This run uses the ASAP7 PDK with modified .lib files. The gates' delay, capacitance and power values were changed, so the results differ from those of the original ASAP7. The other PDK files (.lef, .gds, wire RC) are unchanged.

## config.mk

```make
export PLATFORM = asap7
export DESIGN_NAME = bin_to_bcd_seq
export DESIGN_NICKNAME = d
export VERILOG_FILES = /design/src/rtl/bin_to_bcd_seq.sv
export SDC_FILE = /design/constraint.sdc
export NUM_CORES = 1
export LEC_CHECK = 0
export BC_NLDM_LIB_FILES = /design/modified/asap7sc7p5t_AO_RVT_FF_nldm_211120.lib /design/modified/asap7sc7p5t_INVBUF_RVT_FF_nldm_220122.lib /design/modified/asap7sc7p5t_OA_RVT_FF_nldm_211120.lib /design/modified/asap7sc7p5t_SIMPLE_RVT_FF_nldm_211120.lib /design/modified/asap7sc7p5t_SEQ_RVT_FF_nldm_220123.lib
export BUFFER_PORTS_ARGS = -buffer_cell BUFx2_ASAP7_75t_R
export CORE_MARGIN = 1
export CORE_UTILIZATION = 45
export CORNER = BC
export DETAILED_ROUTE_END_ITERATION = 16
export PLACE_DENSITY = 0.66
export SLEW_MARGIN = 5
export SYNTH_ARGS = -nofsm -noshare
export SYNTH_HDL_FRONTEND = slang
export SYNTH_SLANG_ARGS = --single-unit
```

## constraint.sdc

```tcl
# times in ps, capacitances in fF
create_clock -name clk -period 229 [get_ports clk]
set_input_delay 45.8 -clock clk [delete_from_list [all_inputs] [get_ports clk]]
set_output_delay 45.8 -clock clk [all_outputs]
set_load 10 [all_outputs]
```

## src/rtl/bin_to_bcd_seq.sv

```systemverilog
// bin_to_bcd_seq: sequential double-dabble binary to 4-digit BCD converter.
// One iteration per clock; fixed latency of BIN_WIDTH OP cycles plus one
// DONE cycle. Digits wrap modulo 10000 (carry out of thousands dropped).
// Optional macro BIN_TO_BCD_SAT_EN: when defined, inputs above 9999 saturate
// the display to 9999 and raise overflow; when undefined overflow is tied 0.
module bin_to_bcd_seq #(
    parameter int BIN_WIDTH = 14
) (
    input  logic                 clk,
    input  logic                 reset,
    input  logic                 start,
    input  logic [BIN_WIDTH-1:0] bin,
    output logic                 ready,
    output logic                 done_tick,
    output logic [3:0]           bcd_out [0:3],
    output logic                 overflow
);

    localparam int CNT_W = $clog2(BIN_WIDTH + 1);

    typedef enum logic [1:0] {
        S_IDLE = 2'd0,
        S_OP   = 2'd1,
        S_DONE = 2'd2
    } state_t;

    state_t               r_state;
    logic [CNT_W-1:0]     r_cnt;
    logic [BIN_WIDTH-1:0] r_shift;
    logic [15:0]          r_digits;
    logic [3:0]           r_bcd [0:3];
    logic                 r_ready;
    logic                 r_done;

    // Digits after the add-3 correction. The thousands digit keeps only its
    // low three bits: its top bit would shift out and is deliberately lost.
    logic [14:0]          w_adj;
    logic [15:0]          w_digits_nxt;
    logic [BIN_WIDTH-1:0] w_shift_nxt;
    logic                 w_last;

    function automatic logic [3:0] add3(input logic [3:0] d);
        return (d >= 4'd5) ? d + 4'd3 : d;
    endfunction

    // One double-dabble step: correct every digit, then shift the whole
    // {digits, shift register} chain left by one.
    always_comb begin
        w_adj        = {3'(add3(r_digits[15:12])), add3(r_digits[11:8]),
                        add3(r_digits[7:4]), add3(r_digits[3:0])};
        w_digits_nxt = {w_adj, r_shift[BIN_WIDTH-1]};
        w_shift_nxt  = r_shift << 1;
        w_last       = (r_cnt == CNT_W'(1));
    end

`ifdef BIN_TO_BCD_SAT_EN
    logic r_big;
    logic r_overflow;
    assign overflow = r_overflow;
`else
    assign overflow = 1'b0;
`endif

    // Control FSM, datapath and registered outputs in one sequential block.
    always_ff @(posedge clk or posedge reset) begin
        if (reset) begin
            r_state  <= S_IDLE;
            r_cnt    <= '0;
            r_shift  <= '0;
            r_digits <= '0;
            r_ready  <= 1'b1;
            r_done   <= 1'b0;
            for (int i = 0; i < 4; i++) r_bcd[i] <= 4'd0;
`ifdef BIN_TO_BCD_SAT_EN
            r_big      <= 1'b0;
            r_overflow <= 1'b0;
`endif
        end else begin
            r_done <= 1'b0;
            case (r_state)
                S_IDLE: begin
                    r_ready <= 1'b1;
                    if (start) begin
                        r_shift  <= bin;
                        r_digits <= '0;
                        r_cnt    <= CNT_W'(BIN_WIDTH);
                        r_ready  <= 1'b0;
                        r_state  <= S_OP;
`ifdef BIN_TO_BCD_SAT_EN
                        r_big    <= (32'(bin) > 32'd9999);
`endif
                    end
                end
                S_OP: begin
                    r_digits <= w_digits_nxt;
                    r_shift  <= w_shift_nxt;
                    r_cnt    <= r_cnt - CNT_W'(1);
                    if (w_last) begin
                        // Final iteration: publish its result directly so the
                        // outputs are valid during the DONE cycle itself.
                        r_state <= S_DONE;
                        r_done  <= 1'b1;
                        for (int i = 0; i < 4; i++) begin
`ifdef BIN_TO_BCD_SAT_EN
                            r_bcd[i] <= r_big ? 4'd9 : w_digits_nxt[4*i +: 4];
`else
                            r_bcd[i] <= w_digits_nxt[4*i +: 4];
`endif
                        end
`ifdef BIN_TO_BCD_SAT_EN
                        r_overflow <= r_big;
`endif
                    end
                end
                S_DONE: begin
                    r_state <= S_IDLE;
                    r_ready <= 1'b1;
                end
                default: begin
                    r_state <= S_IDLE;
                    r_ready <= 1'b1;
                end
            endcase
        end
    end

    assign ready     = r_ready;
    assign done_tick = r_done;

    for (genvar g = 0; g < 4; g++) begin : g_out
        assign bcd_out[g] = r_bcd[g];
    end

endmodule
```

## asap7_excerpts/config.mk

```make
# Some lines of asap7/config.mk
# A value set with ?= is a default, which the design's own settings replace.
export DONT_USE_CELLS          = *x1p*_ASAP7* *xp*_ASAP7*
export DONT_USE_CELLS          += SDF* ICG*
export PLACE_DENSITY ?= 0.60
export MIN_ROUTING_LAYER       ?= M2
export MIN_CLK_ROUTING_LAYER   ?= M4
export MAX_ROUTING_LAYER       ?= M7
```

## asap7_excerpts/tech.lef

```lef
# Some lines of asap7/lef/asap7_tech_1x_201209.lef
LAYER M1
  TYPE ROUTING ;
  DIRECTION VERTICAL ;
  PITCH 0.036 ;
  WIDTH 0.018 ;
END M1
LAYER M2
  TYPE ROUTING ;
  DIRECTION HORIZONTAL ;
  WIDTH 0.018 ;
  PITCH 0.045 0.036 ;
END M2
LAYER M3
  TYPE ROUTING ;
  DIRECTION VERTICAL ;
  PITCH 0.036 ;
  WIDTH 0.018 ;
END M3
LAYER M4
  TYPE ROUTING ;
  DIRECTION HORIZONTAL ;
  PITCH 0.048 ;
  WIDTH 0.024 ;
END M4
LAYER M5
  TYPE ROUTING ;
  DIRECTION VERTICAL ;
  PITCH 0.048 ;
  WIDTH 0.024 ;
END M5
LAYER M6
  TYPE ROUTING ;
  DIRECTION HORIZONTAL ;
  PITCH 0.064 ;
  WIDTH 0.032 ;
END M6
LAYER M7
  TYPE ROUTING ;
  DIRECTION VERTICAL ;
  PITCH 0.064 ;
  WIDTH 0.032 ;
  TYPE ROUTING ;
  DIRECTION VERTICAL ;
END M7
# Some lines of asap7/lef/asap7sc7p5t_28_R_1x_220121a.lef
SITE asap7sc7p5t
  CLASS CORE ;
  SIZE 0.054 BY 0.270 ;
END asap7sc7p5t
```

## asap7_excerpts/setRC.tcl

```tcl
# Some lines of asap7/setRC.tcl
# Resistance in kohm and capacitance in fF, per um of wire. Final timing uses extracted values instead.
set_layer_rc -layer M2 -resistance 4.62311E-02 -capacitance 1.84542E-01
set_layer_rc -layer M3 -resistance 3.63251E-02 -capacitance 1.53955E-01
set_layer_rc -layer M4 -resistance 2.03083E-02 -capacitance 1.89434E-01
set_layer_rc -layer M5 -resistance 1.93005E-02 -capacitance 1.71593E-01
set_layer_rc -layer M6 -resistance 1.18619E-02 -capacitance 1.76146E-01
set_layer_rc -layer M7 -resistance 1.25311E-02 -capacitance 1.47030E-01
set_wire_rc -signal -resistance 3.23151E-02 -capacitance 1.73323E-01
set_wire_rc -clock -resistance 5.13971E-02 -capacitance 1.44549E-01
```

## asap7_excerpts/modified/cells.lib

```liberty
/* modified .lib: these are not the original PDK's values */
/* An excerpt, not the whole library; the values are the modified ones that the flow read. It holds,
   for a selection of cell families, the type with the most total area after synthesis of run 1. It
   also covers part of the worst setup path after synthesis of run 1. Some of that path's arcs have
   their delay table, with only the index points near the path's slews and loads. Where several
   tables fit an arc's edges, the slowest sets its delay; tables that set no delay on this path are
   left out. Further tables are examples, with their first few index points only. Units and nominal
   conditions, the same in each file, are given once. Other cells, attributes and tables are
   omitted. */
/* /design/modified/asap7sc7p5t_AO_RVT_FF_nldm_211120.lib (modified) */
library (asap7sc7p5t_AO_RVT_FF_nldm_211120) {
  delay_model : table_lookup;
  capacitive_load_unit (1,ff);
  leakage_power_unit : "1pW";
  time_unit : "1ps";
  voltage_unit : "1V";
  input_threshold_pct_fall : 50;
  input_threshold_pct_rise : 50;
  nom_voltage : 0.77;
  output_threshold_pct_fall : 50;
  output_threshold_pct_rise : 50;
  slew_lower_threshold_pct_fall : 10;
  slew_lower_threshold_pct_rise : 10;
  slew_upper_threshold_pct_fall : 90;
  slew_upper_threshold_pct_rise : 90;
  lu_table_template (delay_template_7x7_x1) {
    variable_1 : input_net_transition;
    variable_2 : total_output_net_capacitance;
  }
  power_lut_template (power_template_7x7_x1) {
    variable_1 : input_transition_time;
    variable_2 : total_output_net_capacitance;
  }
  cell (AO21x1_ASAP7_75t_R) {
    area : 0.08748;
    leakage_power () {
      value : 39.3672;
    }
    pin (Y) {
      direction : output;
      function : "(A1 * A2) + (B)";
      internal_power () {
        related_pin : "B";
        when : "(!A1 * !A2)";
        rise_power (power_template_7x7_x1) {
          index_1 ("5, 10");
          index_2 ("0.72, 1.44");
          values ( \
            "0.174388, 0.182592", \
            "0.166015, 0.172766" \
          );
        }
      }
    }
    pin (A1) {
      direction : input;
      capacitance : 0.595208;
      rise_capacitance : 0.595208;
      fall_capacitance : 0.587133;
    }
    pin (A2) {
      direction : input;
      capacitance : 0.608806;
      rise_capacitance : 0.608806;
      fall_capacitance : 0.608641;
    }
    pin (B) {
      direction : input;
      capacitance : 0.609084;
      rise_capacitance : 0.601745;
      fall_capacitance : 0.609084;
    }
  }
  cell (AOI21x1_ASAP7_75t_R) {
    area : 0.11664;
    pin (Y) {
      direction : output;
      function : "(!A1 * !B) + (!A2 * !B)";
      timing () {
        related_pin : "B";
        timing_sense : negative_unate;
        timing_type : combinational;
        when : "(A1 * !A2)";
        cell_rise (delay_template_7x7_x1) {
          index_1 ("5, 10");
          index_2 ("0.36, 0.72, 1.44");
          values ( \
            "4.27846, 4.92326, 6.15569", \
            "5.23252, 5.87898, 7.12569" \
          );
        }
      }
    }
    pin (A1) {
      direction : input;
      capacitance : 1.1902;
      rise_capacitance : 1.17435;
      fall_capacitance : 1.1902;
    }
    pin (A2) {
      direction : input;
      capacitance : 1.04618;
      rise_capacitance : 1.04529;
      fall_capacitance : 1.04618;
    }
    pin (B) {
      direction : input;
      capacitance : 1.19196;
      rise_capacitance : 1.19196;
      fall_capacitance : 1.18956;
    }
  }
}
/* /design/modified/asap7sc7p5t_INVBUF_RVT_FF_nldm_220122.lib (modified) */
library (asap7sc7p5t_INVBUF_RVT_FF_nldm_211120) {
  lu_table_template (delay_template_7x7_x1) {
    variable_1 : input_net_transition;
    variable_2 : total_output_net_capacitance;
  }
  power_lut_template (power_template_7x7_x1) {
    variable_1 : input_transition_time;
    variable_2 : total_output_net_capacitance;
  }
  cell (BUFx2_ASAP7_75t_R) {
    area : 0.0729;
    leakage_power () {
      value : 32.1821;
    }
    pin (Y) {
      direction : output;
      function : "A";
      internal_power () {
        related_pin : "A";
        rise_power (power_template_7x7_x1) {
          index_1 ("5, 10");
          index_2 ("1.44, 2.88, 5.76");
          values ( \
            "0.304164, 0.318045, 0.332778", \
            "0.29506, 0.307147, 0.321172" \
          );
        }
      }
    }
    pin (A) {
      direction : input;
      capacitance : 0.386618;
      rise_capacitance : 0.386618;
      fall_capacitance : 0.386393;
    }
  }
  cell (BUFx6f_ASAP7_75t_R) {
    area : 0.1458;
    pin (Y) {
      direction : output;
      function : "A";
      timing () {
        related_pin : "A";
        timing_sense : positive_unate;
        timing_type : combinational;
        cell_fall (delay_template_7x7_x1) {
          index_1 ("5, 10");
          index_2 ("2.88, 5.76");
          values ( \
            "9.32968, 10.6344", \
            "10.6921, 11.9873" \
          );
        }
      }
    }
    pin (A) {
      direction : input;
      capacitance : 0.893217;
      rise_capacitance : 0.893217;
      fall_capacitance : 0.890845;
    }
  }
  cell (INVx1_ASAP7_75t_R) {
    area : 0.04374;
    leakage_power () {
      value : 23.8098;
    }
    pin (Y) {
      direction : output;
      function : "!A";
    }
    pin (A) {
      direction : input;
      capacitance : 0.533298;
      rise_capacitance : 0.533269;
      fall_capacitance : 0.533298;
    }
  }
  cell (INVx4_ASAP7_75t_R) {
    area : 0.08748;
    pin (Y) {
      direction : output;
      function : "!A";
      timing () {
        related_pin : "A";
        timing_sense : negative_unate;
        timing_type : combinational;
        cell_fall (delay_template_7x7_x1) {
          index_1 ("10, 20, 40");
          index_2 ("2.88, 5.76");
          values ( \
            "5.6165, 7.75231", \
            "7.0588, 9.84494", \
            "8.83223, 12.5961" \
          );
        }
      }
    }
    pin (A) {
      direction : input;
      capacitance : 2.02277;
      rise_capacitance : 2.02277;
      fall_capacitance : 2.0199;
    }
  }
}
/* /design/modified/asap7sc7p5t_OA_RVT_FF_nldm_211120.lib (modified) */
library (asap7sc7p5t_OA_RVT_FF_nldm_211120) {
  lu_table_template (delay_template_7x7_x1) {
    variable_1 : input_net_transition;
    variable_2 : total_output_net_capacitance;
  }
  cell (OA211x2_ASAP7_75t_R) {
    area : 0.11664;
    leakage_power () {
      value : 68.1194;
    }
    pin (Y) {
      direction : output;
      function : "(A1 * B * C) + (A2 * B * C)";
      timing () {
        related_pin : "C";
        timing_sense : positive_unate;
        timing_type : combinational;
        when : "(A1 * A2 * B)";
        cell_fall (delay_template_7x7_x1) {
          index_1 ("5, 10, 20");
          index_2 ("1.44, 2.88");
          values ( \
            "20.6292, 22.8366", \
            "21.7897, 24.0071", \
            "24.283, 26.5042" \
          );
        }
      }
    }
    pin (A1) {
      direction : input;
      capacitance : 0.35717;
      rise_capacitance : 0.354182;
      fall_capacitance : 0.35717;
    }
    pin (A2) {
      direction : input;
      capacitance : 0.376477;
      rise_capacitance : 0.376244;
      fall_capacitance : 0.376477;
    }
    pin (B) {
      direction : input;
      capacitance : 0.288431;
      rise_capacitance : 0.288431;
      fall_capacitance : 0.283992;
    }
    pin (C) {
      direction : input;
      capacitance : 0.295192;
      rise_capacitance : 0.295192;
      fall_capacitance : 0.289834;
    }
  }
}
/* /design/modified/asap7sc7p5t_SIMPLE_RVT_FF_nldm_211120.lib (modified) */
library (asap7sc7p5t_SIMPLE_RVT_FF_nldm_250407) {
  lu_table_template (delay_template_7x7) {
    variable_1 : input_net_transition;
    variable_2 : total_output_net_capacitance;
  }
  cell (AND3x1_ASAP7_75t_R) {
    area : 0.08748;
    cell_leakage_power : 39.979;
    leakage_power () {
      value : 39.979;
    }
    pin (Y) {
      direction : output;
      function : "(A * B * C)";
    }
    pin (A) {
      direction : input;
      capacitance : 0.653322;
      rise_capacitance : 0.652422;
      fall_capacitance : 0.653322;
    }
    pin (B) {
      direction : input;
      capacitance : 0.612447;
      rise_capacitance : 0.612447;
      fall_capacitance : 0.601276;
    }
    pin (C) {
      direction : input;
      capacitance : 0.645417;
      rise_capacitance : 0.645417;
      fall_capacitance : 0.633478;
    }
  }
  cell (AND3x2_ASAP7_75t_R) {
    area : 0.10206;
    pin (Y) {
      direction : output;
      function : "(A * B * C)";
      timing () {
        related_pin : "B";
        timing_sense : positive_unate;
        timing_type : combinational;
        cell_fall (delay_template_7x7) {
          index_1 ("5, 10");
          index_2 ("1.44, 2.88");
          values ( \
            "10.1594, 11.8735", \
            "11.5406, 13.2559" \
          );
        }
      }
    }
    pin (A) {
      direction : input;
      capacitance : 0.654126;
      rise_capacitance : 0.653265;
      fall_capacitance : 0.654126;
    }
    pin (B) {
      direction : input;
      capacitance : 0.612335;
      rise_capacitance : 0.612335;
      fall_capacitance : 0.60135;
    }
    pin (C) {
      direction : input;
      capacitance : 0.645518;
      rise_capacitance : 0.645518;
      fall_capacitance : 0.633676;
    }
  }
  cell (NAND2x1_ASAP7_75t_R) {
    area : 0.08748;
    cell_leakage_power : 28.4789;
    leakage_power () {
      value : 28.4789;
    }
    pin (Y) {
      direction : output;
      function : "(!A) + (!B)";
    }
    pin (A) {
      direction : input;
      capacitance : 0.917133;
      rise_capacitance : 0.917133;
      fall_capacitance : 0.888513;
    }
    pin (B) {
      direction : input;
      capacitance : 0.918467;
      rise_capacitance : 0.917099;
      fall_capacitance : 0.918467;
    }
  }
  cell (NAND2x2_ASAP7_75t_R) {
    area : 0.1458;
    pin (Y) {
      direction : output;
      function : "(!A) + (!B)";
      timing () {
        related_pin : "B";
        timing_sense : negative_unate;
        timing_type : combinational;
        cell_rise (delay_template_7x7) {
          index_1 ("5, 10");
          index_2 ("1.44, 2.88, 5.76");
          values ( \
            "5.45459, 7.26054, 10.6925", \
            "6.81375, 8.63603, 12.0843" \
          );
        }
      }
    }
    pin (A) {
      direction : input;
      capacitance : 1.78423;
      rise_capacitance : 1.78423;
      fall_capacitance : 1.73076;
    }
    pin (B) {
      direction : input;
      capacitance : 1.8885;
      rise_capacitance : 1.88526;
      fall_capacitance : 1.8885;
    }
  }
  cell (NOR2x1_ASAP7_75t_R) {
    area : 0.08748;
    cell_leakage_power : 33.4872;
    leakage_power () {
      value : 33.4872;
    }
    pin (Y) {
      direction : output;
      function : "(!A * !B)";
      timing () {
        related_pin : "A";
        timing_sense : negative_unate;
        timing_type : combinational;
        cell_rise (delay_template_7x7) {
          index_1 ("5, 10");
          index_2 ("0.72, 1.44");
          values ( \
            "6.58985, 8.42458", \
            "7.77353, 9.66682" \
          );
        }
      }
    }
    pin (A) {
      direction : input;
      capacitance : 0.762608;
      rise_capacitance : 0.736925;
      fall_capacitance : 0.762608;
    }
    pin (B) {
      direction : input;
      capacitance : 0.772933;
      rise_capacitance : 0.772933;
      fall_capacitance : 0.771561;
    }
  }
  cell (OR2x2_ASAP7_75t_R) {
    area : 0.08748;
    cell_leakage_power : 68.3514;
    leakage_power () {
      value : 68.3514;
    }
    pin (Y) {
      direction : output;
      function : "(A) + (B)";
      timing () {
        related_pin : "A";
        timing_sense : positive_unate;
        timing_type : combinational;
        cell_rise (delay_template_7x7) {
          index_1 ("5, 10");
          index_2 ("1.44, 2.88");
          values ( \
            "9.2844, 10.8154", \
            "10.2989, 11.8258" \
          );
        }
      }
    }
    pin (A) {
      direction : input;
      capacitance : 0.568378;
      rise_capacitance : 0.555896;
      fall_capacitance : 0.568378;
    }
    pin (B) {
      direction : input;
      capacitance : 0.566322;
      rise_capacitance : 0.566322;
      fall_capacitance : 0.565756;
    }
  }
  cell (TIEHIx1_ASAP7_75t_R) {
    area : 0.04374;
    cell_leakage_power : 0.56215;
    leakage_power () {
      value : 0.56215;
    }
    pin (H) {
      direction : output;
      function : "1";
    }
  }
  cell (XNOR2x2_ASAP7_75t_R) {
    area : 0.16038;
    cell_leakage_power : 55.5714;
    leakage_power () {
      value : 55.5714;
    }
    pin (Y) {
      direction : output;
      function : "(A * B) + (!A * !B)";
      timing () {
        related_pin : "A";
        timing_sense : non_unate;
        timing_type : combinational;
        cell_rise (delay_template_7x7) {
          index_1 ("5, 10, 20");
          index_2 ("1.44, 2.88, 5.76");
          values ( \
            "12.0265, 13.3416, 15.7026", \
            "12.6966, 14.0148, 16.3735", \
            "13.8695, 15.186, 17.5508" \
          );
        }
      }
    }
    pin (A) {
      direction : input;
      capacitance : 0.919904;
      rise_capacitance : 0.914455;
      fall_capacitance : 0.919904;
    }
    pin (B) {
      direction : input;
      capacitance : 0.862189;
      rise_capacitance : 0.862189;
      fall_capacitance : 0.780484;
    }
  }
}
/* /design/modified/asap7sc7p5t_SEQ_RVT_FF_nldm_220123.lib (modified) */
library (asap7sc7p5t_SEQ_RVT_FF_nldm_220123) {
  lu_table_template (delay_template_7x7) {
    variable_1 : input_net_transition;
    variable_2 : total_output_net_capacitance;
  }
  power_lut_template (passive_power_template_7x1) {
    variable_1 : input_transition_time;
  }
  cell (DFFASRHQNx1_ASAP7_75t_R) {
    area : 0.37908;
    leakage_power () {
      value : 102.962;
    }
    pin (QN) {
      direction : output;
      function : "IQN";
      timing () {
        related_pin : "CLK";
        timing_sense : non_unate;
        timing_type : rising_edge;
        cell_fall (delay_template_7x7) {
          index_1 ("5, 10, 20");
          index_2 ("2.88, 5.76");
          values ( \
            "31.7945, 38.3451", \
            "32.8403, 39.3889", \
            "34.7474, 41.2964" \
          );
        }
      }
    }
    pin (CLK) {
      direction : input;
      capacitance : 0.357238;
      rise_capacitance : 0.357238;
      fall_capacitance : 0.3571;
      internal_power () {
        when : "(!D * !RESETN * !SETN * !QN)";
        rise_power (passive_power_template_7x1) {
          index_1 ("5, 10");
          values ( \
            "0.38802, 0.382406" \
          );
        }
      }
    }
    pin (D) {
      direction : input;
      capacitance : 0.442635;
      rise_capacitance : 0.442635;
      fall_capacitance : 0.440563;
    }
    pin (RESETN) {
      direction : input;
      capacitance : 0.570065;
      rise_capacitance : 0.570065;
      fall_capacitance : 0.568215;
    }
    pin (SETN) {
      direction : input;
      capacitance : 0.826767;
      rise_capacitance : 0.825098;
      fall_capacitance : 0.826767;
    }
    ff (IQN,IQNN) {
      clear : "!SETN";
      clocked_on : "CLK";
      next_state : "!D";
      preset : "!RESETN";
    }
  }
}
```

# results with the modified .lib
== The excerpt's cells in the synthesized netlist of run 1 ==
{| class="wikitable"
|+ Instances and area
! library cell !! number !! area of all instances (um2)
|-
| DFFASRHQNx1 || 54 || 20.470
|-
| BUFx2 || 37 || 2.697
|-
| AO21x1 || 27 || 2.362
|-
| OA211x2 || 17 || 1.983
|-
| INVx1 || 43 || 1.881
|-
| AOI21x1 || 14 || 1.633
|-
| NAND2x1 || 18 || 1.575
|-
| AND3x1 || 10 || 0.875
|-
| NOR2x1 || 6 || 0.525
|-
| XNOR2x2 || 3 || 0.481
|-
| BUFx6f || 3 || 0.437
|-
| OR2x2 || 3 || 0.262
|-
| NAND2x2 || 1 || 0.146
|-
| AND3x2 || 1 || 0.102
|-
| INVx4 || 1 || 0.087
|-
| TIEHIx1 || 1 || 0.044
|-
| other types (11) || 62 || 7.261
|-
| all cells || 301 || 42.821
|}

== Cell delays on the worst setup path before layout of run 1 ==
OpenSTA, ideal clock, no wires.

* Kind: register -> register
* Clock arrival at the launching flip-flop: 0.0 ps

{| class="wikitable"
|+ Arc by arc
! library cell !! timing arc !! edge in and out !! input slew (ps) !! fanout !! load (fF) !! arc delay (ps) !! output arrival (ps)
|-
| DFFASRHQNx1 || CLK->QN || rise->fall || 0.0 || 5 || 2.90 || 30.8 || 30.8
|-
| AND2x2 || A->Y || fall->fall || 18.3 || 1 || 0.60 || 14.5 || 45.3
|-
| AND3x2 || B->Y || fall->fall || 4.4 || 2 || 2.66 || 11.5 || 56.8
|-
| NAND2x2 || B->Y || fall->rise || 7.7 || 2 || 2.41 || 7.4 || 64.2
|-
| INVx4 || A->Y || rise->fall || 12.0 || 6 || 5.43 || 7.9 || 72.1
|-
| BUFx6f || A->Y || fall->fall || 9.6 || 10 || 4.77 || 11.4 || 83.5
|-
| OA211x2 || C->Y || fall->fall || 6.0 || 1 || 1.19 || 20.5 || 104.0
|-
| AOI21x1 || B->Y || fall->rise || 8.1 || 1 || 0.44 || 5.0 || 109.0
|}

* Data arrival time: 109.0 ps
* Data required time: 219.0 ps
* Slack: 110.0 ps

# results with the modified .lib
==> results of run 1 <==
## worst min path at each step
stage	slack (ps)	start	to	depth (start not counted)
2_1_floorplan	23	r_shift[7]	r_shift[7]	1
3_3_place_gp	24	r_shift[7]	r_shift[7]	1
3_5_place_dp	24	r_shift[7]	r_shift[7]	1
4_1_cts	24	r_shift[7]	r_shift[7]	1
5_1_grt	25	r_shift[7]	r_shift[7]	1
6_report	24	r_shift[7]	r_shift[7]	1
## registers in the layout, indices dropped and copies added, names as in the netlist
name	count
bcd_out	16
r_digits	16
r_shift	14
r_cnt	4
r_state	2
done_tick	1
ready	1
## cell families (layout without fill, tap and decap cells)
logic type	after synthesis	after routing	synth area share [%]
compound gates	107	107	28.1
flops	54	54	47.8
xor+xnor	3	3	1.12
buf+inv	85	93	12.2
other cells	2	55	0.204
simple gates	50	50	10.6
## worst max-delay path, cell delays in order, from the launching register on
cell	delay (ps)
DFFASRHQNx1	45
INVx1	43
NAND2x1	42
OA211x2	28
AOI21x1	5
## power groups by stage
| stage | Sequential, mW | Combinational (mW) | Clock [mW] |
|---|---|---|---|
| 6_report | 0.850 | 1.20 | 0.153 |
| 5_1_grt | 0.863 | 1.24 | 0.167 |
| 4_1_cts | 0.850 | 1.20 | 0.157 |
| 3_5_place_dp | 0.863 | 1.20 | 0 |
| 3_3_place_gp | 0.862 | 1.19 | 0 |
| 2_1_floorplan | 0.772 | 1.26 | 0 |
## layout make-up
cell class	instances	area (sq um)	area share (%)
Multi-Input combinational cell	160	17.0	35.8
Tap cell	70	2.04	4.28
Sequential cell	54	20.5	43.0
Inverter	44	1.97	4.13
Timing Repair Buffer	41	3.09	6.49
Tie cell	55	2.41	5.05
Clock inverter	2	0.146	0.306
Clock buffer	6	0.481	1.01
## through the flow
stage / cell area [sq um] / instances / power, mW / hold WS [ps] / setup WS, ps
floorplan: 45.1 / 354 / 2.03 / 23.0 / 87.5
global placement: 47.0 / 424 / 2.06 / 24.0 / 59.2
detailed placement: 47.0 / 424 / 2.06 / 24.1 / 57.8
CTS: 47.6 / 432 / 2.21 / 24.1 / 54.4
global route: 47.6 / 432 / 2.27 / 25.1 / 44.4
finish: 47.6 / 432 / 2.20 / 24.0 / 53.8
## layer usage
metal,GRT usage [%],vias up
M7,0,-
M6,0,0
M5,1.57,0
M4,2.48,19
M3,12.7,159
M2,15.0,1507
M1,-,1060
## cells in the mapped netlist, drive strengths merged, types with 5 or more instances
cell	instances
AND3	11
AND4	5
AO21	27
AO32	6
AOI21	14
AOI22	8
BUF	41
DFFASRHQN	54
INV	44
NAND2	19
NOR2	6
OA21	13
OA211	17
OAI21	12
OAI22	10
==> key figures, run 1 <==
Outcome
  – Status: finished clean

Pwr
  – Psw: 0.822 mW
  – Seq pwr share: 38.6%
  – Leak: 10.8 nW
  – Pwr/cell area: 46200 mW/mm^2
  – Cell Int Power: 1.38 mW
  – Logic pwr share: 54.4%
  – Clock share of power: 7.0%
  – Sw frac: 37.4%
  – Worst vdd ir: 0.00996 V

Setup path
  – WS Path Type: flip-flop to flip-flop
  – Required time of the critical path: 251 ps
  – Critical Path End Type: flip-flop
  – Crit path DAT: 197 ps
  – Worst reg2reg path endpoint: r_shift[10]
  – Critical register-to-register path startpoint: r_state[0]
  – Crit path to: r_shift[10]
  – Worst r2r path cells: 4
  – Worst setup SP type: flip-flop
  – CP max FO: 16
  – Reg2Reg Setup Slack: 54 ps
  – Crit path launch: r_state[0]

Die
  – Initial core utilization: 46.6%
  – Top Ports: 36
  – Chip height: 11.8 um
  – Core area: 91.9 sq um
  – Die Width: 11.8 um
  – Die Footprint: 138 sq um
  – Row cnt: 35

Job
  – Max-cap viol count: 0

CTS
  – Root buf cell: BUFx2
  – CTS tree: done
  – Setup bufs post-CTS: 0
  – CTS buffer count: 5
  – Post-CTS Resized: 0
  – Clock sinks: 54
  – Clock transition at path regs: 23 ps
  – Clk Latency, worst-skew pair: 30 ps
  – H-tree depth: 2
  – Clk buf depth: 2
  – Post-CTS Hold Fix Bufs: 0

Timing
  – RSZ-0062 raised after global routing: no
  – Relative slew slack: 74.0%
  – Worst Skew: 2.42 ps
  – Fmax: 5.71 GHz
  – Final setup fails: 0
  – Post-Route Setup TNS: 0 ps
  – Worst-margin pin slew: 83.1 ps
  – Final min period: 175 ps
  – Fin. Hold Viols: 0
  – Count of pins over their slew limit: 0
  – Tcrit/Tclk final: 76.5%

Cells and area
  – Fin util: 51.9%
  – Fin nets: 378
  – Fill count: 495
  – Commonest cells after routing, fill and taps aside: 54 x DFFASRHQNx1, 54 x TIEHIx1, 43 x INVx1, 39 x BUFx2, 27 x AO21x1
  – Fraction of layout cells with a size suffix above 1: 24.9%
  – Synth-to-Final Area Change: 11.3%
  – Ant. Diodes: 0

Synth
  – Distinct cells, synth: 27
  – Seq/Total Area, Yosys: 47.8%
  – Ys async rst share: 100%
  – Warnings from Yosys: 1
  – Yosys reg bits: 54
  – Cells taking the most area after synthesis: DFFASRHQNx1 48%, BUFx2 6.3%, AO21x1 5.5%, OA211x2 4.6%, INVx1 4.4%
  – Synth area leader: DFFASRHQNx1
  – Synthesized area: 42.8 sq um
  – Predominant post-synthesis flop cell: DFFASRHQNx1
  – Mapped Cells: 301
  – Top-area cell type share of the netlist area: 47.8%
  – Mean Syn Cell Area: 0.142 sq um

Drt
  – Post-route ant nets: 0
  – DR WL M3: 347 um
  – Drt initial violations: 83
  – WL per Instance: 1.64 um
  – DR top layer: M5
  – DR vias: 2745
  – DRT M2 WL: 269 um
  – Final wirelength: 708 um
  – Wire length on M4: 72 um
  – First drt pass iteration count: 4
  – Drt drc: 0
  – Routed vias/inst: 6.35

Placement
  – IO Port Bufs: 34
  – Gpl congestion: 0.537
  – Post-DP HPWL: 490 um

Global route
  – Grt ovf: 0
  – Vias in the first global route: 2486
  – GRT Total Usage: 6.47%
  – First-pass GRT wire length: 1.17 mm
  – Largest net degree at the start of global routing: 55

Worst hold path
  – Hold Crit Class: flip-flop to flip-flop
(Power assumes the default switching activity.)
==> run 2: changes to the inputs <==
ABC_AREA = 1   (was unset)
PLACE_DENSITY = 0.68   (was 0.66)
clock period = 150 ps   (was 229 ps; I/O delays follow)
# results with the modified .lib
==> key figures, run 2 <==
Outcome
  – Status: finished clean

Setup path
  – Critical Path End Type: flip-flop
  – CP max FO: 17 (+1)
  – Crit-path leading delay family: simple AND/OR/NAND/NOR gates
  – Required time of the critical path: 170 ps (-80 ps)
  – Crit-path max cell delay: 33 ps (-12 ps)
  – WS Path Type: flip-flop to flip-flop
  – Crit path DAT: 145 ps (-52 ps)
  – Worst setup SP type: flip-flop
  – Slowest CP cell: DFFASRHQNx1
  – Worst path bufs/invs: 3 (+2)
  – CP Cell Sequence: INVx2 > NAND2x2 > INVx3 > NAND2x2 > INVx2 > AOI21x1

Cells and area
  – Commonest cells after routing, fill and taps aside: 54 x DFFASRHQNx1, 54 x TIEHIx1, 45 x OAI21x1, 41 x INVx1, 41 x BUFx2
  – Fill count: 483 (-2.4%)
  – Ant. Diodes: 0 (unchanged)
  – Synth-to-Final Area Change: 17.0%
  – Fin nets: 374 (-1.1%)
  – Finished Layout Cells: 427 (-1.2%)
  – Fraction of layout cells with a size suffix above 1: 22.1% (-2.7 points)
  – Fin util: 53.6% (+1.7 points)

Placement
  – Placed Cells: 420 (-0.94%)
  – Post-DP HPWL: 510 um (+4.0%)
  – Gpl congestion: 0.506 (-5.8%)
  – IO Port Bufs: 34 (unchanged)

Timing
  – Worst-margin pin slew: 70.2 ps (-12.9 ps)
  – Worst Skew: 2.85 ps (+0.431 ps)
  – Fmax: 8.03 GHz (+41%)
  – Final setup fails: 0 (unchanged)
  – Count of pins over their slew limit: 0 (unchanged)
  – Final min period: 125 ps (-50.7 ps)
  – Fin. Hold Viols: 0 (unchanged)
  – Relative slew slack: 78.1% (+4.0 points)
  – Post-Route Setup TNS: 0 ps (unchanged)
  – Tcrit/Tclk final: 83.0% (+6.5 points)
  – RSZ-0062 raised after global routing: no

Drt
  – DRT M2 WL: 269 um (unchanged)
  – Drt drc: 0 (unchanged)
  – Wire length on M4: 38 um (-47%)
  – Drt initial violations: 76 (-8.4%)
  – DR WL M3: 356 um (+2.6%)
  – DR vias: 2553 (-7.0%)
  – WL per Instance: 1.62 um (-0.97%)
  – Post-route ant nets: 0 (unchanged)
  – First drt pass iteration count: 3 (-1)
  – Routed vias/inst: 5.98 (-5.9%)
  – Final wirelength: 693 um (-2.1%)

Synth
  – Predominant post-synthesis flop cell: DFFASRHQNx1
  – Warnings from Yosys: 1 (unchanged)
  – Mean Syn Cell Area: 0.151 sq um (+6.3%)
  – Synthesized area: 41.1 sq um (-3.9%)
  – Mapped Cells: 272 (-9.6%)
  – Synth area leader: DFFASRHQNx1
  – Largest family of logic cells by synthesized area: compound AO/OA/AOI/OAI gates
  – Ys async rst share: 100% (unchanged)
  – Top-area cell type share of the netlist area: 49.8% (+2.0 points)
  – Distinct cells, synth: 23 (-15%)
  – Most frequent cell after synthesis: DFFASRHQNx1
  – Simple-gate share of the synthesized area: 9.25% (-1.3 points)
  – Compound-gate portion of the synthesized area: 28.8% (+0.73 points)
  – Yosys reg bits: 54 (unchanged)
  – Post-synthesis adder-cell area fraction: 0% (unchanged)
  – Commonest cells in the netlist: 54 x DFFASRHQNx1, 45 x OAI21x1, 41 x INVx1
  – Post-synthesis xor/xnor area fraction: 3.90% (+2.8 points)
  – Seq/Total Area, Yosys: 49.8% (+2.0 points)
  – Cells taking the most area after synthesis: DFFASRHQNx1 50%, OAI21x1 13%, AOI21x1 5.7%, AO21x1 5.1%, INVx1 4.4%

CTS
  – Clock transition at path regs: 21 ps (-2 ps)
  – CTS tree: done
  – H-tree depth: 2 (unchanged)
  – Clk buf depth: 2 (unchanged)
  – Clock sinks: 54 (unchanged)
  – Clk Latency, worst-skew pair: 30 ps (about the same)
  – CTS buffer count: 5 (unchanged)
  – Post-CTS Resized: 0 (unchanged)
  – Root buf cell: BUFx2
  – Post-CTS Hold Fix Bufs: 0 (unchanged)
  – Setup bufs post-CTS: 0 (unchanged)

Die
  – Chip height: 11.6 um (-1.7%)
  – Die Footprint: 134 sq um (-3.3%)
  – Core area: 89.8 sq um (-2.2%)
  – Top Ports: 36 (unchanged)
  – Initial core utilization: 45.8% (-0.82 points)
  – Die Width: 11.6 um (-1.7%)
  – Row cnt: 35 (unchanged)

Global route
  – GRT Total Usage: 6.72% (+0.25 points)
  – Largest net degree at the start of global routing: 24 (-56%)
  – First-pass GRT wire length: 1.19 mm (+1.4%)
  – Vias in the first global route: 2539 (+2.1%)
  – Grt ovf: 0 (unchanged)

Pwr
  – Design Power: 3.34 mW (+52%)
  – Pwr/cell area: 69300 mW/mm^2 (+50%)
  – Worst vdd ir: 0.0164 V (+65%)
  – Leak: 10.3 nW (-4.5%)

Job
  – Max-cap viol count: 0 (unchanged)

Worst hold path
  – Hold Crit Class: input pin to flip-flop
## run 2: where the power goes
part	switching, mW	leakage [nW]	internal (mW)
logic	0.957	6.92	0.933
registers	0.215	3.30	1.02
clock network	0.123	0.113	0.0845
total	1.29	10.3	2.04
## run 2: worst min-delay path, cell delays in order
cell and delay [ps]:
BUFx2 9, AOI21x1 4, OAI21x1 3
## run 2: layout make-up
type	count	area (sq um)	area share, %
flip-flops and latches	54	20.5	42.5
multi-input cells	154	17.3	35.9
repair buffers	43	3.44	7.15
tie cells	55	2.41	5.00
well taps	70	2.04	4.24
inverters	44	1.98	4.12
clock buffers	7	0.510	1.06
## run 2: worst paths after layout
path	slack [ps]	depth (start not counted)	end	start
setup / recovery	25	6	bcd_out[10]	r_state[0]
hold / removal	7	3	r_shift[2]	bin[2]
setup reg to reg	25	6	bcd_out[10]	r_state[0]
hold reg to reg	24	1	r_shift[5]	r_shift[5]
max in group asynchronous	89	3	bcd_out[6]	reset
min in group asynchronous	18	2	r_shift[9]	reset
## run 2: per-layer routing
metal	vias to the layer above	GRT usage (%)	share of wire (%)
M7	-	0	0
M3	99	14.1	51
M6	0	0	0
M1	986	-	-
M4	36	1.81	5.5
M5	0	2.00	4.2
M2	1432	14.9	39
## run 2: logic make-up (layout without fill, tap and decap cells)
group | Yosys count | in the layout
AO/OA/AOI/OAI | 104 | 104
other | 2 | 55
buffers and inverters | 62 | 94
XOR/XNOR | 10 | 10
flip-flops | 54 | 54
AND/OR/NAND/NOR | 40 | 40
## run 2: stage by stage
stage	cell area, sq um	hold slack [ps]	setup slack, ps
final	48.1	6.99	25.5
after global routing	48.1	5.41	20.6
after global placement	47.6	23.9	30.8
after CTS	48.1	6.67	26.1
after floorplan	43.4	23.1	24.3
after detailed placement	47.6	24.2	29.0
==> run 3: changes to the inputs <==
PLACE_DENSITY = 0.66   (was 0.68)
clock period = 130 ps   (was 150 ps; I/O delays follow)
# results with the modified .lib
==> key figures, run 3 (synthesis results as in run 2) <==
Drt
  – Post-route ant nets: 0 (unchanged)
  – Drt initial violations: 76 (unchanged)
  – DR vias: 2558 (+0.20%)
  – Routed vias/inst: 6.00 (+0.43%)
  – First drt pass iteration count: 2 (-1)
  – Wire length on M4: 45 um (+18%)
  – DRT M2 WL: 257 um (-4.5%)
  – DR WL M3: 336 um (-5.6%)
  – WL per Instance: 1.56 um (-3.8%)
  – Final wirelength: 665 um (-4.0%)
  – Drt drc: 0 (unchanged)

Setup path
  – Reg2Reg Setup Slack: 16 ps (-9 ps)
  – Crit-path max cell delay: 27 ps (-5 ps)
  – WS Path Type: flip-flop to output port
  – CP max FO: 2 (-15)
  – Required time of the critical path: 104 ps (-66 ps)
  – Worst setup SP type: flip-flop
  – Crit path DAT: 89 ps (-56 ps)
  – Critical register-to-register path startpoint: r_cnt[0]
  – Worst path bufs/invs: 2 (-1)
  – Worst r2r path cells: 6 (unchanged)
  – CP Cell Sequence: INVx1 > BUFx2
  – Crit-path leading delay family: buffers and inverters
  – Critical Path End Type: output port
  – Slowest CP cell: DFFASRHQNx1
  – Worst reg2reg path endpoint: bcd_out[15]
  – Crit path launch: bcd_out[10]

Timing
  – Fmax: 8.69 GHz
  – Post-Route Setup TNS: 0 ps (unchanged)
  – Worst Skew: 2.63 ps (-0.222 ps)
  – Worst-margin pin slew: 50.4 ps (-19.7 ps)
  – Fin. Hold Viols: 0 (unchanged)
  – RSZ-0062 raised after global routing: no
  – Final min period: 115 ps
  – Final setup fails: 0 (unchanged)
  – Tcrit/Tclk final: 88.5%
  – Relative slew slack: 84.2% (+6.2 points)
  – Count of pins over their slew limit: 0 (unchanged)

Pwr
  – Cell Int Power: 2.37 mW (+16%)
  – Pwr/cell area: 80100 mW/mm^2 (+16%)
  – Seq pwr share: 36.9% (-0.2 points)
  – Design Power: 3.86 mW (+16%)
  – Psw: 1.49 mW (+15%)
  – Leak: 10.4 nW (+1.1%)
  – Logic pwr share: 57.0% (+0.3 points)
  – Sw frac: 38.7% (-0.16 points)
  – Worst vdd ir: 0.0207 V (+26%)
  – Clock share of power: 6.1% (about the same)

Worst hold path
  – Min-delay src: bin[4]
  – Worst hold endpoint: r_shift[4]
  – Hold path depth: 3 (unchanged)
  – Hold Crit Class: input pin to flip-flop

Cells and area
  – Commonest cells after routing, fill and taps aside: 54 x DFFASRHQNx1, 54 x TIEHIx1, 45 x OAI21x1, 41 x INVx1, 39 x BUFx2
  – Synth-to-Final Area Change: 17.2%
  – Ant. Diodes: 0 (unchanged)
  – Fraction of layout cells with a size suffix above 1: 21.9% (-0.22 points)
  – Fin nets: 374 (unchanged)

Placement
  – IO Port Bufs: 34 (unchanged)
  – Gpl congestion: 0.510 (+0.73%)
  – Post-DP HPWL: 477 um (-6.4%)

Outcome
  – Status: finished clean

Global route
  – Vias in the first global route: 2468 (-2.8%)
  – First-pass GRT wire length: 1.13 mm (-5.2%)
  – Grt ovf: 0 (unchanged)
  – Largest net degree at the start of global routing: 55 (+130%)
  – GRT Total Usage: 6.36% (-0.37 points)

Die
  – Die Width: 11.6 um (unchanged)
  – Core area: 89.8 sq um (unchanged)
  – Die Footprint: 134 sq um (unchanged)
  – Row cnt: 35 (unchanged)
  – Chip height: 11.6 um (unchanged)
  – Initial core utilization: 45.8% (unchanged)
  – Top Ports: 36 (unchanged)

CTS
  – CTS buffer count: 5 (unchanged)
  – H-tree depth: 2 (unchanged)
  – Post-CTS Resized: 0 (unchanged)
  – Clock transition at path regs: 21 ps (about the same)
  – Clk buf depth: 2 (unchanged)
  – Clock sinks: 54 (unchanged)
  – Setup bufs post-CTS: 0 (unchanged)
  – Clk Latency, worst-skew pair: 29 ps (about the same)
  – Root buf cell: BUFx2
  – CTS tree: done
  – Post-CTS Hold Fix Bufs: 0 (unchanged)

Job
  – Max-cap viol count: 0 (unchanged)
[run 3: power by group through the flow]
stage | registers, mW | logic [mW] | clock network (mW)
5_1_grt | 1.45 | 2.30 | 0.259
4_1_cts | 1.42 | 2.21 | 0.248
6_report | 1.42 | 2.20 | 0.237
3_5_place_dp | 1.45 | 2.21 | 0
3_3_place_gp | 1.44 | 2.19 | 0
2_1_floorplan | 1.37 | 2.01 | 0
[run 3: layer usage]
metal | vias up | GRT usage (%) | share of wire [%]
M7 | - | 0 | 0
M6 | 0 | 0 | 0
M5 | 0 | 1.91 | 4.1
M4 | 28 | 1.87 | 6.8
M3 | 107 | 13.0 | 51
M2 | 1438 | 14.4 | 39
M1 | 985 | - | -
[run 3: tightest hold or removal path, stage by stage]
cell and delay (ps):
BUFx2 9, AOI21x1 4, OAI21x1 3
[run 3: cell type report]
cell class,instances,area (sq um)
multi-input combinational,154,17.3
clock buffer,6,0.481
timing repair buffer,43,3.56
inverter,44,1.98
tie,55,2.41
sequential,54,20.5
fill,483,41.6
tap,70,2.04
[run 3: how the worst max path moves through the flow]
stage | endpoint | slack [ps] | cells past startpoint
finish | bcd_out[10] | 15 | 2
global route | bcd_out[10] | 11 | 2
CTS | bcd_out[10] | 14 | 2
detailed placement | bcd_out[15] | 19 | 6
global placement | bcd_out[11] | 21 | 6
floorplan | ready | 8 | 1
[run 3: metrics by stage]
stage / utilization [%] / instance area, sq um / cells / hold WS, ps / worst slack, ps
floorplan: - / 43.4 / 325 / 23.1 / 8.34
global placement: 53.1 / 47.7 / 420 / 23.9 / 21.1
detailed placement: 53.1 / 47.7 / 420 / 24.0 / 19.4
CTS: 53.7 / 48.2 / 426 / 3.04 / 14.0
global route: 53.7 / 48.2 / 426 / 1.27 / 10.7
finish: 53.7 / 48.2 / 426 / 3.78 / 15.0
